===== src/rtl/objects_pkg.sv =====
// Shared object codes and frame-tracking FSM states for the draw arbiter and RGB mux.
package objects_pkg;

  localparam int unsigned OBJ_W = 8;

  localparam logic [OBJ_W-1:0] OBJ_BACKGROUND = 8'h00;
  localparam logic [OBJ_W-1:0] OBJ_FROG       = 8'h01;
  localparam logic [OBJ_W-1:0] OBJ_WATERFALL  = 8'h03;
  localparam logic [OBJ_W-1:0] OBJ_LOG        = 8'h04;

  typedef enum logic [1:0] {
    WAIT_FRAME = 2'd0,
    ACCUM      = 2'd1,
    DECIDE     = 2'd2
  } frame_state_t;

endpackage


===== src/rtl/sat_counter.sv =====
// Saturating up-counter with synchronous clear and parallel load.
module sat_counter #(
  parameter int unsigned CNT_W = 16
) (
  input  logic             clk,
  input  logic             rst_n,
  input  logic             clr,
  input  logic             load,
  input  logic [CNT_W-1:0] load_val,
  input  logic             en,
  output logic [CNT_W-1:0] count
);

  localparam logic [CNT_W-1:0] CNT_MAX = '1;

  // Clear wins over load, load wins over increment; the count sticks at max.
  always_ff @(posedge clk) begin
    if (!rst_n) begin
      count <= '0;
    end else if (clr) begin
      count <= '0;
    end else if (load) begin
      count <= load_val;
    end else if (en && (count != CNT_MAX)) begin
      count <= count + CNT_W'(1);
    end
  end

endmodule


===== src/rtl/objects_draw_arbiter.sv =====
// Per-pixel object priority select plus per-frame frog/log and frog/water overlap
// accounting that reports log riding and drowning once per completed frame.
module objects_draw_arbiter
  import objects_pkg::*;
#(
  parameter int unsigned DROWN_THRESHOLD = 16,
  parameter int unsigned CNT_W           = 16
) (
  input  logic             CLK,
  input  logic             RESETn,
  input  logic             pixel_valid,
  input  logic             startOfFrame,
  input  logic             frog_drawing_request,
  input  logic             log_drawing_request,
  input  logic             waterfall_drawing_request,
  output logic [OBJ_W-1:0] object_to_draw,
  output logic             frog_on_log,
  output logic             frog_drown
);

  frame_state_t     state;
  frame_state_t     state_next;
  logic             log_hit_c;
  logic             water_hit_c;
  logic             cnt_clr_c;
  logic             cnt_load_c;
  logic             cnt_en_c;
  logic             snap_c;
  logic             decide_c;
  logic [OBJ_W-1:0] object_next_c;
  logic [CNT_W-1:0] log_cnt;
  logic [CNT_W-1:0] water_cnt;
  logic [CNT_W-1:0] log_snap;
  logic [CNT_W-1:0] water_snap;

  assign log_hit_c   = pixel_valid & frog_drawing_request & log_drawing_request;
  assign water_hit_c = pixel_valid & frog_drawing_request & waterfall_drawing_request
                       & ~log_drawing_request;

  // Priority select: frog over log over water; blanking forces background.
  always_comb begin
    object_next_c = OBJ_BACKGROUND;
    if (pixel_valid) begin
      if (frog_drawing_request)           object_next_c = OBJ_FROG;
      else if (log_drawing_request)       object_next_c = OBJ_LOG;
      else if (waterfall_drawing_request) object_next_c = OBJ_WATERFALL;
    end
  end

  always_ff @(posedge CLK) begin
    if (!RESETn) state <= WAIT_FRAME;
    else         state <= state_next;
  end

  always_comb begin
    state_next = state;
    case (state)
      WAIT_FRAME: if (startOfFrame) state_next = ACCUM;
      ACCUM:      if (startOfFrame) state_next = DECIDE;
      DECIDE:     state_next = startOfFrame ? DECIDE : ACCUM;
      default:    state_next = WAIT_FRAME;
    endcase
  end

  // The frame-start pixel is the first pixel of the new frame, so counters load it.
  always_comb begin
    cnt_clr_c  = 1'b0;
    cnt_load_c = 1'b0;
    cnt_en_c   = 1'b0;
    snap_c     = 1'b0;
    decide_c   = 1'b0;
    case (state)
      WAIT_FRAME: begin
        cnt_load_c = startOfFrame;
        cnt_clr_c  = ~startOfFrame;
      end
      ACCUM: begin
        cnt_load_c = startOfFrame;
        snap_c     = startOfFrame;
        cnt_en_c   = ~startOfFrame;
      end
      DECIDE: begin
        cnt_load_c = startOfFrame;
        snap_c     = startOfFrame;
        cnt_en_c   = ~startOfFrame;
        decide_c   = 1'b1;
      end
      default: cnt_clr_c = 1'b1;
    endcase
  end

  sat_counter #(.CNT_W(CNT_W)) u_log_cnt (
    .clk      (CLK),
    .rst_n    (RESETn),
    .clr      (cnt_clr_c),
    .load     (cnt_load_c),
    .load_val (CNT_W'(log_hit_c)),
    .en       (cnt_en_c & log_hit_c),
    .count    (log_cnt)
  );

  sat_counter #(.CNT_W(CNT_W)) u_water_cnt (
    .clk      (CLK),
    .rst_n    (RESETn),
    .clr      (cnt_clr_c),
    .load     (cnt_load_c),
    .load_val (CNT_W'(water_hit_c)),
    .en       (cnt_en_c & water_hit_c),
    .count    (water_cnt)
  );

  // Decision reads the snapshot before any same-cycle re-snapshot overwrites it.
  always_ff @(posedge CLK) begin
    if (!RESETn) begin
      object_to_draw <= OBJ_BACKGROUND;
      frog_on_log    <= 1'b0;
      frog_drown     <= 1'b0;
      log_snap       <= '0;
      water_snap     <= '0;
    end else begin
      object_to_draw <= object_next_c;
      frog_drown     <= 1'b0;
      if (snap_c) begin
        log_snap   <= log_cnt;
        water_snap <= water_cnt;
      end
      if (decide_c) begin
        frog_on_log <= (log_snap != '0);
        frog_drown  <= (log_snap == '0) && (32'(water_snap) >= DROWN_THRESHOLD);
      end
    end
  end

endmodule


===== config.mk =====
export PLATFORM = asap7
export DESIGN_NAME = objects_draw_arbiter
export DESIGN_NICKNAME = d
export VERILOG_FILES = /design/src/rtl/objects_pkg.sv /design/src/rtl/sat_counter.sv /design/src/rtl/objects_draw_arbiter.sv
export SDC_FILE = /design/constraint.sdc
export NUM_CORES = 1
export LEC_CHECK = 0
export CAP_MARGIN = 20
export CORE_ASPECT_RATIO = 0.5
export CORE_MARGIN = 1
export CORE_UTILIZATION = 60
export CORNER = BC
export CTS_CLUSTER_SIZE = 14
export DETAILED_ROUTE_END_ITERATION = 10
export DONT_BUFFER_PORTS = 1
export PLACE_DENSITY = 0.85
export SYNTH_ARGS = -nofsm -noshare
export SYNTH_HDL_FRONTEND = slang
export SYNTH_HIERARCHICAL = 1
export SYNTH_MINIMUM_KEEP_SIZE = 0
export SYNTH_SLANG_ARGS = --single-unit

===== constraint.sdc =====
# times in ps, capacitances in fF
create_clock -name CLK -period 280 [get_ports CLK]
set_input_delay 70 -clock CLK [delete_from_list [all_inputs] [get_ports CLK]]
set_output_delay 70 -clock CLK [all_outputs]
set_load 1 [all_outputs]

==> summary.txt, run 1 <==
Clocking
  – Gates resized, CTS repair: 0
  – Buffer cell driving the clock tree root: BUFx4_ASAP7_75t_R
  – Clock-pin transition on the worst setup and hold timing paths: 16 ps
  – Deepest level of the CTS H-tree: 3
  – Number of buffers added to fix hold violations after cts: 0
  – Max Buffers Root-to-Sink: 2
  – CTS tree: built
  – Number of clock sinks: 67
  – Cts bufs inserted: 9
  – Post CTS Setup Buffer Count: 0
  – Clk Latency, worst-skew pair: 46 ps

Die
  – Vertical extent of the die: 8.45 um
  – Die outline width: 14.9 um
  – Die outline area: 126 um^2
  – Initial core utilization: 0.625
  – Core box area: 79.8 um^2
  – Number of placement rows: 23
  – Ports placed on the boundary: 17

Layout
  – Layout Nets: 426
  – Proportion of layout cells with a drive suffix above 1: 0.227
  – Area growth from synthesis to layout: 5.03%
  – Final Cell Area: 52.4 um^2
  – Post-Route Utilization: 0.656
  – Antenna diodes: 0
  – Number of non-filler instances in the completed layout: 469

Timing
  – Maximum clock rate: 4090 MHz
  – Final setup skew: 2.71 ps
  – RSZ-0062 raised after global routing: no
  – Slew margin rel.: 0.760
  – Final min period: 244 ps
  – Transition time at the pin with the least slew margin: 76.7 ps
  – Final setup vio count: 0
  – Tcrit/Tclk final: 0.873
  – Worst hold margin: 20.8 ps
  – Total count of max-transition violations in the final report: 0
  – Setup tns final: 0 ps
  – Final hold viol count: 0

Worst setup path
  – Worst Setup End Kind: register
  – Kind of start point of the critical path: register
  – Required time at the worst-slack endpoint: 318 ps
  – Source of the worst register-to-register timing path: state[1]$_SDFFE_PN0P_
  – Worst R2R Path Depth: 7
  – CP max-delay cell: DFFHQNx1_ASAP7_75t_R
  – Number of stages on the worst setup path: 7
  – Critical path launch point: state[1]$_SDFFE_PN0P_
  – Cell family with most CP delay: simple AND/OR/NAND/NOR gates
  – Highest fanout seen on the critical path: 7
  – Arrival time at the worst endpoint: 283 ps
  – Number of buffers and inverters on the critical path: 1
  – Maximum single-stage delay on the critical path: 54 ps
  – Worst-path cell chain: XOR2x2 -> AND5x1 -> INVx1 -> OR3x1 -> AO21x1 -> XNOR2x2 -> AO22x1
  – Worst Setup Path Type: register to register

Detailed routing
  – Iteration-0 DRC count of the detailed router: 106
  – Overall via count from detail_route: 3,488
  – Post-detailed-route wirelength per cell: 1.84 um
  – Total wire length: 864 um
  – Number of remaining DRC errors: 0
  – Post-DR vias/cell: 7.44
  – First-pass detailed-route iteration total: 4
  – Antenna Violating Nets Remaining: 0

Logic synthesis
  – Mean Syn Cell Area: 0.125 um^2
  – Number of warnings issued by yosys: 34
  – Synthesized netlist cell count: 400
  – Syn Std Cell Area: 49.9 um^2

Status
  – Run status: complete, no violations

Pwr
  – Peak ir drop on the vdd network: 6.30 mV
  – Leakage Power: 31.2 nW
  – Power per cell area: 16,000 mW/mm^2

Min path
  – Worst Hold Launch: pixel_valid
  – Hold path depth: 1
  – Hold/Removal Path Class: primary input to register

Global route
  – Combined global-route utilization of all metal layers: 0.0884
  – Pin count of the biggest net entering global routing: 44
  – Wire length of the first global-routing pass: 1420 um
  – Via count of the first global-routing pass: 3,131
  – Total congestion overflow after global routing: 0

Place
  – Total placed instance area: 50.5 um^2
  – Placed insts: 454
  – Sum of net half-perimeters after detailed placement: 618 um
  – Number of buffers inserted by port buffering: 0
  – Placer congestion estimate: 0.511

Flow run
  – Max-cap violations: 0
-- sequential cells by signal (all words and copies together) (netlist names) --
register,flops
frog_drown,1
object_to_draw,3
u_log_cnt/count,16
state,2
water_snap,12
log_snap,16
u_water_cnt/count,16
frog_on_log,1
-- through the flow --
stage	power [mW]	setup WS (ps)
floorplan	0.559	25.6
global route	0.857	31.5
CTS	0.839	38.7
global placement	0.556	32.8
finish	0.838	35.6
detailed placement	0.558	28.6
-- final cells by class --
class                      count  area [um^2]
sequential                    67         19.5
timing repair buffer           1       0.0875
inverter                      78         3.41
clock buffer                  15         1.88
multi-input combinational    227         24.6
fill                         394         27.4
tap                           46         1.34
tie                           35         1.53
-- worst paths after layout --
path                                            end  slack (ps)
setup / recovery  u_water_cnt/count[2]$_SDFFE_PP0P_          36
hold / removal         object_to_draw[2]$_SDFF_PP0_          21
hold reg to reg               frog_drown$_SDFF_PN0_          53
setup reg to reg  u_water_cnt/count[2]$_SDFFE_PP0P_          36
-- power breakdown --
part           leakage [nW]  internal, mW  switching [mW]
registers              10.9         0.398          0.0224
logic                  18.7        0.0676          0.0596
clock network          1.54         0.166           0.124
total                  31.2         0.631           0.206
-- metal layers --
layer	vias up	track usage	routed length, um
M4	22	0.0326	85
M1	1399	-	-
M7	-	0	0
M5	0	0.0289	23
M6	0	0	0
M2	1860	0.186	319
M3	207	0.182	435
-- layout by cell type, fill, tap and decap left out, types with 2 or more instances in the layout --
master,count
INVx1_ASAP7_75t_R,78
DFFHQNx1_ASAP7_75t_R,67
AO21x1_ASAP7_75t_R,40
TIELOx1_ASAP7_75t_R,35
OA211x2_ASAP7_75t_R,32
AO32x1_ASAP7_75t_R,16
OR3x1_ASAP7_75t_R,14
OA21x2_ASAP7_75t_R,12
AND4x1_ASAP7_75t_R,12
OR2x2_ASAP7_75t_R,12
OAI21x1_ASAP7_75t_R,12
XNOR2x2_ASAP7_75t_R,11
AND3x1_ASAP7_75t_R,10
AO22x1_ASAP7_75t_R,10
BUFx4_ASAP7_75t_R,9
OR5x1_ASAP7_75t_R,7
AND2x2_ASAP7_75t_R,6
OR4x1_ASAP7_75t_R,6
NAND2x1_ASAP7_75t_R,5
NOR3x1_ASAP7_75t_R,5
OR3x2_ASAP7_75t_R,4
NOR2x1_ASAP7_75t_R,4
BUFx12_ASAP7_75t_R,3
BUFx2_ASAP7_75t_R,2
AOI221x1_ASAP7_75t_R,2
AOI21x1_ASAP7_75t_R,2
Note: power is estimated with default switching activity, not from simulation.
==> inputs of run 2 (changes only) <==
--- a/config.mk
+++ b/config.mk
@@ -6,7 +6,7 @@
 export NUM_CORES = 1
 export LEC_CHECK = 0
 export CAP_MARGIN = 20
-export CORE_ASPECT_RATIO = 0.5
+export CORE_ASPECT_RATIO = 1.4
 export CORE_MARGIN = 1
 export CORE_UTILIZATION = 60
 export CORNER = BC
==> run 2 against run 1 <==
Maximum frequency fell by 1.1%. Clock power fell by 11%. Critical path depth did not move. Largest cell class unchanged. Critical endpoint unchanged. Setup slack worse by 2.7 ps. Utilization increased by 0.45 points. Total power down 3.8%. Cell count is 7.5% higher. Routed wire length decreased by 4.3%. Design area grew 1.9%. Register-to-register slack worse by 3 ps. Die area shrank 1.4%. Flip-flop and latch count unchanged.
==> summary.txt, run 2 (synthesis gave the netlist of run 1 again) <==
Timing
  – Final hold viol count: 0
  – Total count of max-transition violations in the final report: 0
  – Worst hold margin: 19.9 ps
  – Tcrit/Tclk final: 0.883
  – Setup tns final: 0 ps
  – RSZ-0062 raised after global routing: no
  – Maximum clock rate: 4050 MHz
  – Final setup vio count: 0
  – Final min period: 247 ps
  – Slew margin rel.: 0.774
  – Transition time at the pin with the least slew margin: 72.4 ps
  – Final setup skew: 3.92 ps

Worst setup path
  – Highest fanout seen on the critical path: 7
  – Worst R2R Path Depth: 7
  – Maximum single-stage delay on the critical path: 57 ps
  – Source of the worst register-to-register timing path: state[1]$_SDFFE_PN0P_
  – Kind of start point of the critical path: register
  – Required time at the worst-slack endpoint: 319 ps
  – Worst Setup Path Type: register to register
  – Worst R2R Setup Slack: 33 ps
  – CP max-delay cell: DFFHQNx1_ASAP7_75t_R
  – Worst Setup End Kind: register
  – Arrival time at the worst endpoint: 286 ps
  – Worst-path cell chain: XOR2x2 -> AND5x1 -> INVx1 -> OR3x1 -> AO21x1 -> XNOR2x2 -> AO22x1
  – Destination of the worst register-to-register timing path: u_water_cnt/count[2]$_SDFFE_PP0P_

Place
  – Number of buffers inserted by port buffering: 0
  – Sum of net half-perimeters after detailed placement: 612 um
  – Placed insts: 489
  – Placer congestion estimate: 0.548

Pwr
  – Switching share of total power: 0.254
  – Internal power consumption: 601 uW
  – Sequential cell fraction of total power: 0.519
  – Leakage Power: 31.2 nW
  – Gate power share: 0.160
  – Clk network pwr share: 0.321
  – Power per cell area: 15,100 mW/mm^2
  – Peak ir drop on the vdd network: 4.99 mV
  – Total net switching power: 205 uW

Layout
  – Most frequent standard cell in the layout excluding fill and tap cells: INVx1_ASAP7_75t_R
  – Layout Nets: 429
  – Number of non-filler instances in the completed layout: 504
  – Most frequent cells in the layout: INVx1_ASAP7_75t_R (78), DFFHQNx1_ASAP7_75t_R (67), AO21x1_ASAP7_75t_R (40)
  – Area growth from synthesis to layout: 6.99%
  – Proportion of layout cells with a drive suffix above 1: 0.232
  – Largest registers ranked by flip-flop count: log_snap (16), u_log_cnt/count (16), u_water_cnt/count (16)
  – Antenna diodes: 0

Min path
  – Hold path depth: 1
  – Worst Hold Launch: pixel_valid
  – Endpoint of the worst hold path: object_to_draw[2]$_SDFF_PP0_
  – Hold/Removal Path Class: primary input to register

Global route
  – Pin count of the biggest net entering global routing: 44
  – Wire length of the first global-routing pass: 1370 um
  – Combined global-route utilization of all metal layers: 0.0848
  – Via count of the first global-routing pass: 3,222
  – Total congestion overflow after global routing: 0

Detailed routing
  – Post-DR vias/cell: 6.66
  – Post-detailed-route wirelength per cell: 1.64 um
  – M3 Wirelength: 472 um
  – Antenna Violating Nets Remaining: 0
  – Overall via count from detail_route: 3,358
  – Iteration-0 DRC count of the detailed router: 49
  – Detailed-routing wirelength on M2: 278 um
  – First-pass detailed-route iteration total: 4
  – Wire length on M4: 48 um
  – Total wire length: 827 um
  – Number of remaining DRC errors: 0

Clocking
  – Max Buffers Root-to-Sink: 2
  – Gates resized, CTS repair: 0
  – Deepest level of the CTS H-tree: 3
  – Clk Latency, worst-skew pair: 46 ps
  – Post CTS Setup Buffer Count: 0
  – Buffer cell driving the clock tree root: BUFx2_ASAP7_75t_R
  – Number of clock sinks: 67
  – Cts bufs inserted: 9
  – Clock-pin transition on the worst setup and hold timing paths: 23 ps
  – Number of buffers added to fix hold violations after cts: 0
  – CTS tree: built

Die
  – Vertical extent of the die: 12.8 um
  – Ports placed on the boundary: 17
  – Core box area: 80.7 um^2
  – Die outline area: 124 um^2
  – Number of placement rows: 39
  – Die outline width: 9.70 um
  – Initial core utilization: 0.618

Flow run
  – Max-cap violations: 0

Status
  – Run status: complete, no violations
-- run 2: cell types whose count changed in the layout (fill, tap and decap cells not counted), sizes merged --
cell  delta
BUF      +3
-- run 2: through the flow --
step                instance area [um^2]  utilization  setup slack (ps)  total power [mW]
CTS                                 53.3        0.661              34.0             0.808
global route                        53.3        0.661              26.3             0.829
detailed placement                  51.7        0.640              28.8             0.560
floorplan                           51.4            -              25.6             0.559
global placement                    51.7        0.640              30.7             0.559
finish                              53.3        0.661              32.8             0.805
-- run 2: power groups by stage --
stage                     registers (mW)  logic [mW]  clock network [mW]
after CTS                          0.418       0.129               0.261
after detailed placement           0.432       0.128                   0
after floorplan                    0.428       0.131                   0
after global routing               0.420       0.135               0.274
after global placement             0.432       0.127                   0
final                              0.418       0.129               0.259
-- run 2: worst max path at each step --
stage	start	to	depth (start not counted)
6_report	state[1]$_SDFFE_PN0P_	u_water_cnt/count[2]$_SDFFE_PP0P_	7
4_1_cts	state[1]$_SDFFE_PN0P_	u_water_cnt/count[2]$_SDFFE_PP0P_	7
2_1_floorplan	state[1]$_SDFFE_PN0P_	u_water_cnt/count[2]$_SDFFE_PP0P_	9
3_5_place_dp	log_drawing_request	u_water_cnt/count[2]$_SDFFE_PP0P_	8
3_3_place_gp	log_drawing_request	u_water_cnt/count[2]$_SDFFE_PP0P_	8
5_1_grt	state[1]$_SDFFE_PN0P_	u_water_cnt/count[2]$_SDFFE_PP0P_	7
-- run 2: area by class of cell --
type / instances / area [um^2]
clock buffers: 15 / 1.66
well taps: 78 / 2.27
tie cells: 35 / 1.53
repair buffers: 4 / 0.350
flip-flops and latches: 67 / 19.5
multi-input cells: 227 / 24.6
inverters: 78 / 3.41
fillers: 411 / 27.4
-- run 2: layer usage --
metal	GRT usage	vias up	part of all wire
M1	-	1405	-
M2	0.151	1788	0.34
M3	0.199	136	0.57
M4	0.0253	29	0.058
M5	0.0336	0	0.034
M6	0	0	0
M7	0	-	0
-- run 2: critical path: cells and delay by family, from the launching register on --
family | cells | cell delay (ps)
buffers and inverters | 1 | 18
AO/OA/AOI/OAI | 2 | 42
AND/OR/NAND/NOR | 2 | 60
flip-flops | 1 | 57
XOR/XNOR | 2 | 61
==> inputs of run 3 (changes only) <==
--- a/config.mk
+++ b/config.mk
@@ -5,15 +5,15 @@
 export SDC_FILE = /design/constraint.sdc
 export NUM_CORES = 1
 export LEC_CHECK = 0
-export CAP_MARGIN = 20
+export CAP_MARGIN = 10
 export CORE_ASPECT_RATIO = 1.4
 export CORE_MARGIN = 1
-export CORE_UTILIZATION = 60
+export CORE_UTILIZATION = 35
 export CORNER = BC
 export CTS_CLUSTER_SIZE = 14
 export DETAILED_ROUTE_END_ITERATION = 10
 export DONT_BUFFER_PORTS = 1
-export PLACE_DENSITY = 0.85
+export PLACE_DENSITY = 0.58
 export SYNTH_ARGS = -nofsm -noshare
 export SYNTH_HDL_FRONTEND = slang
 export SYNTH_HIERARCHICAL = 1
==> run 3 against run 2 <==
Largest cell class unchanged. Highest routed layer unchanged. Clock skew down 0.64 ps. Flip-flop and latch count unchanged. Register-to-register slack better by 9 ps. Maximum frequency up 4.0%. Hold slack better by 0.32 ps. Largest power group unchanged. Clock power up 27%. Non-clock buffer count unchanged. Sequential share of layout area down 0.86 points. Sequential power about the same.
==> summary.txt, run 3 (synthesis gave the netlist of run 1 again) <==
Detailed routing
  – Post-DR vias/cell: 6.30
  – Total wire length: 904 um
  – First-pass detailed-route iteration total: 4
  – Antenna Violating Nets Remaining: 0
  – Overall via count from detail_route: 3,346
  – Iteration-0 DRC count of the detailed router: 68
  – Number of remaining DRC errors: 0
  – Post-detailed-route wirelength per cell: 1.70 um

Die
  – Vertical extent of the die: 16.1 um
  – Initial core utilization: 0.354
  – Core box area: 141 um^2
  – Ports placed on the boundary: 17
  – Number of placement rows: 52
  – Die outline width: 12.1 um
  – Die outline area: 195 um^2

Layout
  – Largest registers ranked by flip-flop count: log_snap (16), u_log_cnt/count (16), u_water_cnt/count (16)
  – Proportion of layout cells with a drive suffix above 1: 0.234
  – Antenna diodes: 0
  – Most frequent cells in the layout: INVx1_ASAP7_75t_R (78), DFFHQNx1_ASAP7_75t_R (67), AO21x1_ASAP7_75t_R (40)
  – Most frequent standard cell in the layout excluding fill and tap cells: INVx1_ASAP7_75t_R
  – Post-Route Utilization: 0.387
  – Layout Nets: 429
  – Number of non-filler instances in the completed layout: 531
  – Area growth from synthesis to layout: 9.56%

Timing
  – Total count of max-transition violations in the final report: 0
  – Setup tns final: 0 ps
  – Setup ws final: 42.2 ps
  – Maximum clock rate: 4210 MHz
  – Tcrit/Tclk final: 0.849
  – Transition time at the pin with the least slew margin: 77.6 ps
  – RSZ-0062 raised after global routing: no
  – Final setup skew: 3.28 ps
  – Final min period: 238 ps
  – Final setup vio count: 0
  – Final hold viol count: 0
  – Slew margin rel.: 0.758

Place
  – Sum of net half-perimeters after detailed placement: 650 um
  – Placer congestion estimate: 0.535
  – Dpl ws: 29.6 ps
  – Placed insts: 515
  – Number of buffers inserted by port buffering: 0

Worst setup path
  – Highest fanout seen on the critical path: 6
  – Worst Setup Path Type: register to register
  – Required time at the worst-slack endpoint: 319 ps
  – Arrival time at the worst endpoint: 277 ps
  – Kind of start point of the critical path: register
  – Worst Setup End Kind: register

Clocking
  – Clock-pin transition on the worst setup and hold timing paths: 18 ps
  – CTS tree: built
  – Buffer cell driving the clock tree root: BUFx4_ASAP7_75t_R
  – Deepest level of the CTS H-tree: 3
  – Clk Latency, worst-skew pair: 47 ps
  – Cts bufs inserted: 9
  – Post CTS Setup Buffer Count: 0
  – Number of clock sinks: 67
  – Number of buffers added to fix hold violations after cts: 0
  – Gates resized, CTS repair: 0
  – Max Buffers Root-to-Sink: 2

Global route
  – Wire length of the first global-routing pass: 1480 um
  – Via count of the first global-routing pass: 3,214
  – Combined global-route utilization of all metal layers: 0.0583
  – GR Util M2: 0.125
  – M4 usage: 0.0134
  – Total congestion overflow after global routing: 0
  – Busiest metal layer after global routing: M2
  – M3 track utilization from global routing: 0.122
  – Pin count of the biggest net entering global routing: 44

Pwr
  – Pwr Total: 876 uW
  – Power per cell area: 16,000 mW/mm^2
  – Leakage Power: 31.8 nW
  – Peak ir drop on the vdd network: 4.74 mV

Min path
  – Hold/Removal Path Class: primary input to register

Status
  – Run status: complete, no violations

Flow run
  – Max-cap violations: 0
==> run 3: changes by cell type in the layout (fill, tap and decap cells not counted) <==
cell	change
BUFx4_ASAP7_75t_R	+9
INVx5_ASAP7_75t_R	+1
INVx3_ASAP7_75t_R	+3
BUFx4f_ASAP7_75t_R	-1
BUFx24_ASAP7_75t_R	+1
BUFx12_ASAP7_75t_R	-1
BUFx2_ASAP7_75t_R	-11
==> run 3: worst max-delay path: stages (launching register included) <==
cell                  delay [ps]
DFFHQNx1_ASAP7_75t_R          51
XOR2x2_ASAP7_75t_R            33
AND5x1_ASAP7_75t_R            37
INVx1_ASAP7_75t_R             18
OR3x1_ASAP7_75t_R             23
AO21x1_ASAP7_75t_R            26
XNOR2x2_ASAP7_75t_R           25
AO22x1_ASAP7_75t_R            16
==> run 3: layout make-up <==
class	count	area, um^2
fill	726	86.4
multi-input combinational	227	24.6
sequential	67	19.5
inverter	78	3.41
tap	104	3.03
clock buffer	12	1.87
tie	35	1.53
timing repair buffer	4	0.350
clock inverter	4	0.321
==> run 3: metal layers <==
layer  share of wire  wire length (um)
M4             0.052                47
M2              0.41               368
M3              0.52               467
M6                 0                 0
M7                 0                 0
M5             0.023                21
==> run 3: worst paths after layout <==
check                                                       start                                end  slack, ps  depth (start not counted)
worst min register to register  u_water_cnt/count[3]$_SDFFE_PP0P_  u_water_cnt/count[3]$_SDFFE_PP0P_         54                          2
worst max-delay path                        state[0]$_SDFFE_PN0P_  u_water_cnt/count[2]$_SDFFE_PP0P_         42                          7
worst max register to register              state[0]$_SDFFE_PN0P_  u_water_cnt/count[2]$_SDFFE_PP0P_         42                          7
worst min-delay path                                  pixel_valid       object_to_draw[1]$_SDFF_PP0_         20                          1
==> run 3: metrics by stage <==
step / cell area (um^2) / hold slack [ps]
after detailed placement: 52.4 / 53.8
after global placement: 52.4 / 52.4
after floorplan: 51.4 / 51.3
after global routing: 54.6 / 16.6
final: 54.6 / 20.2
after CTS: 54.6 / 18.6
==> run 3: report_power, final <==
group	internal (mW)	switching, mW
Sequential	0.397	0.0219
Clock	0.184	0.144
Combinational	0.0692	0.0599
Total	0.650	0.225
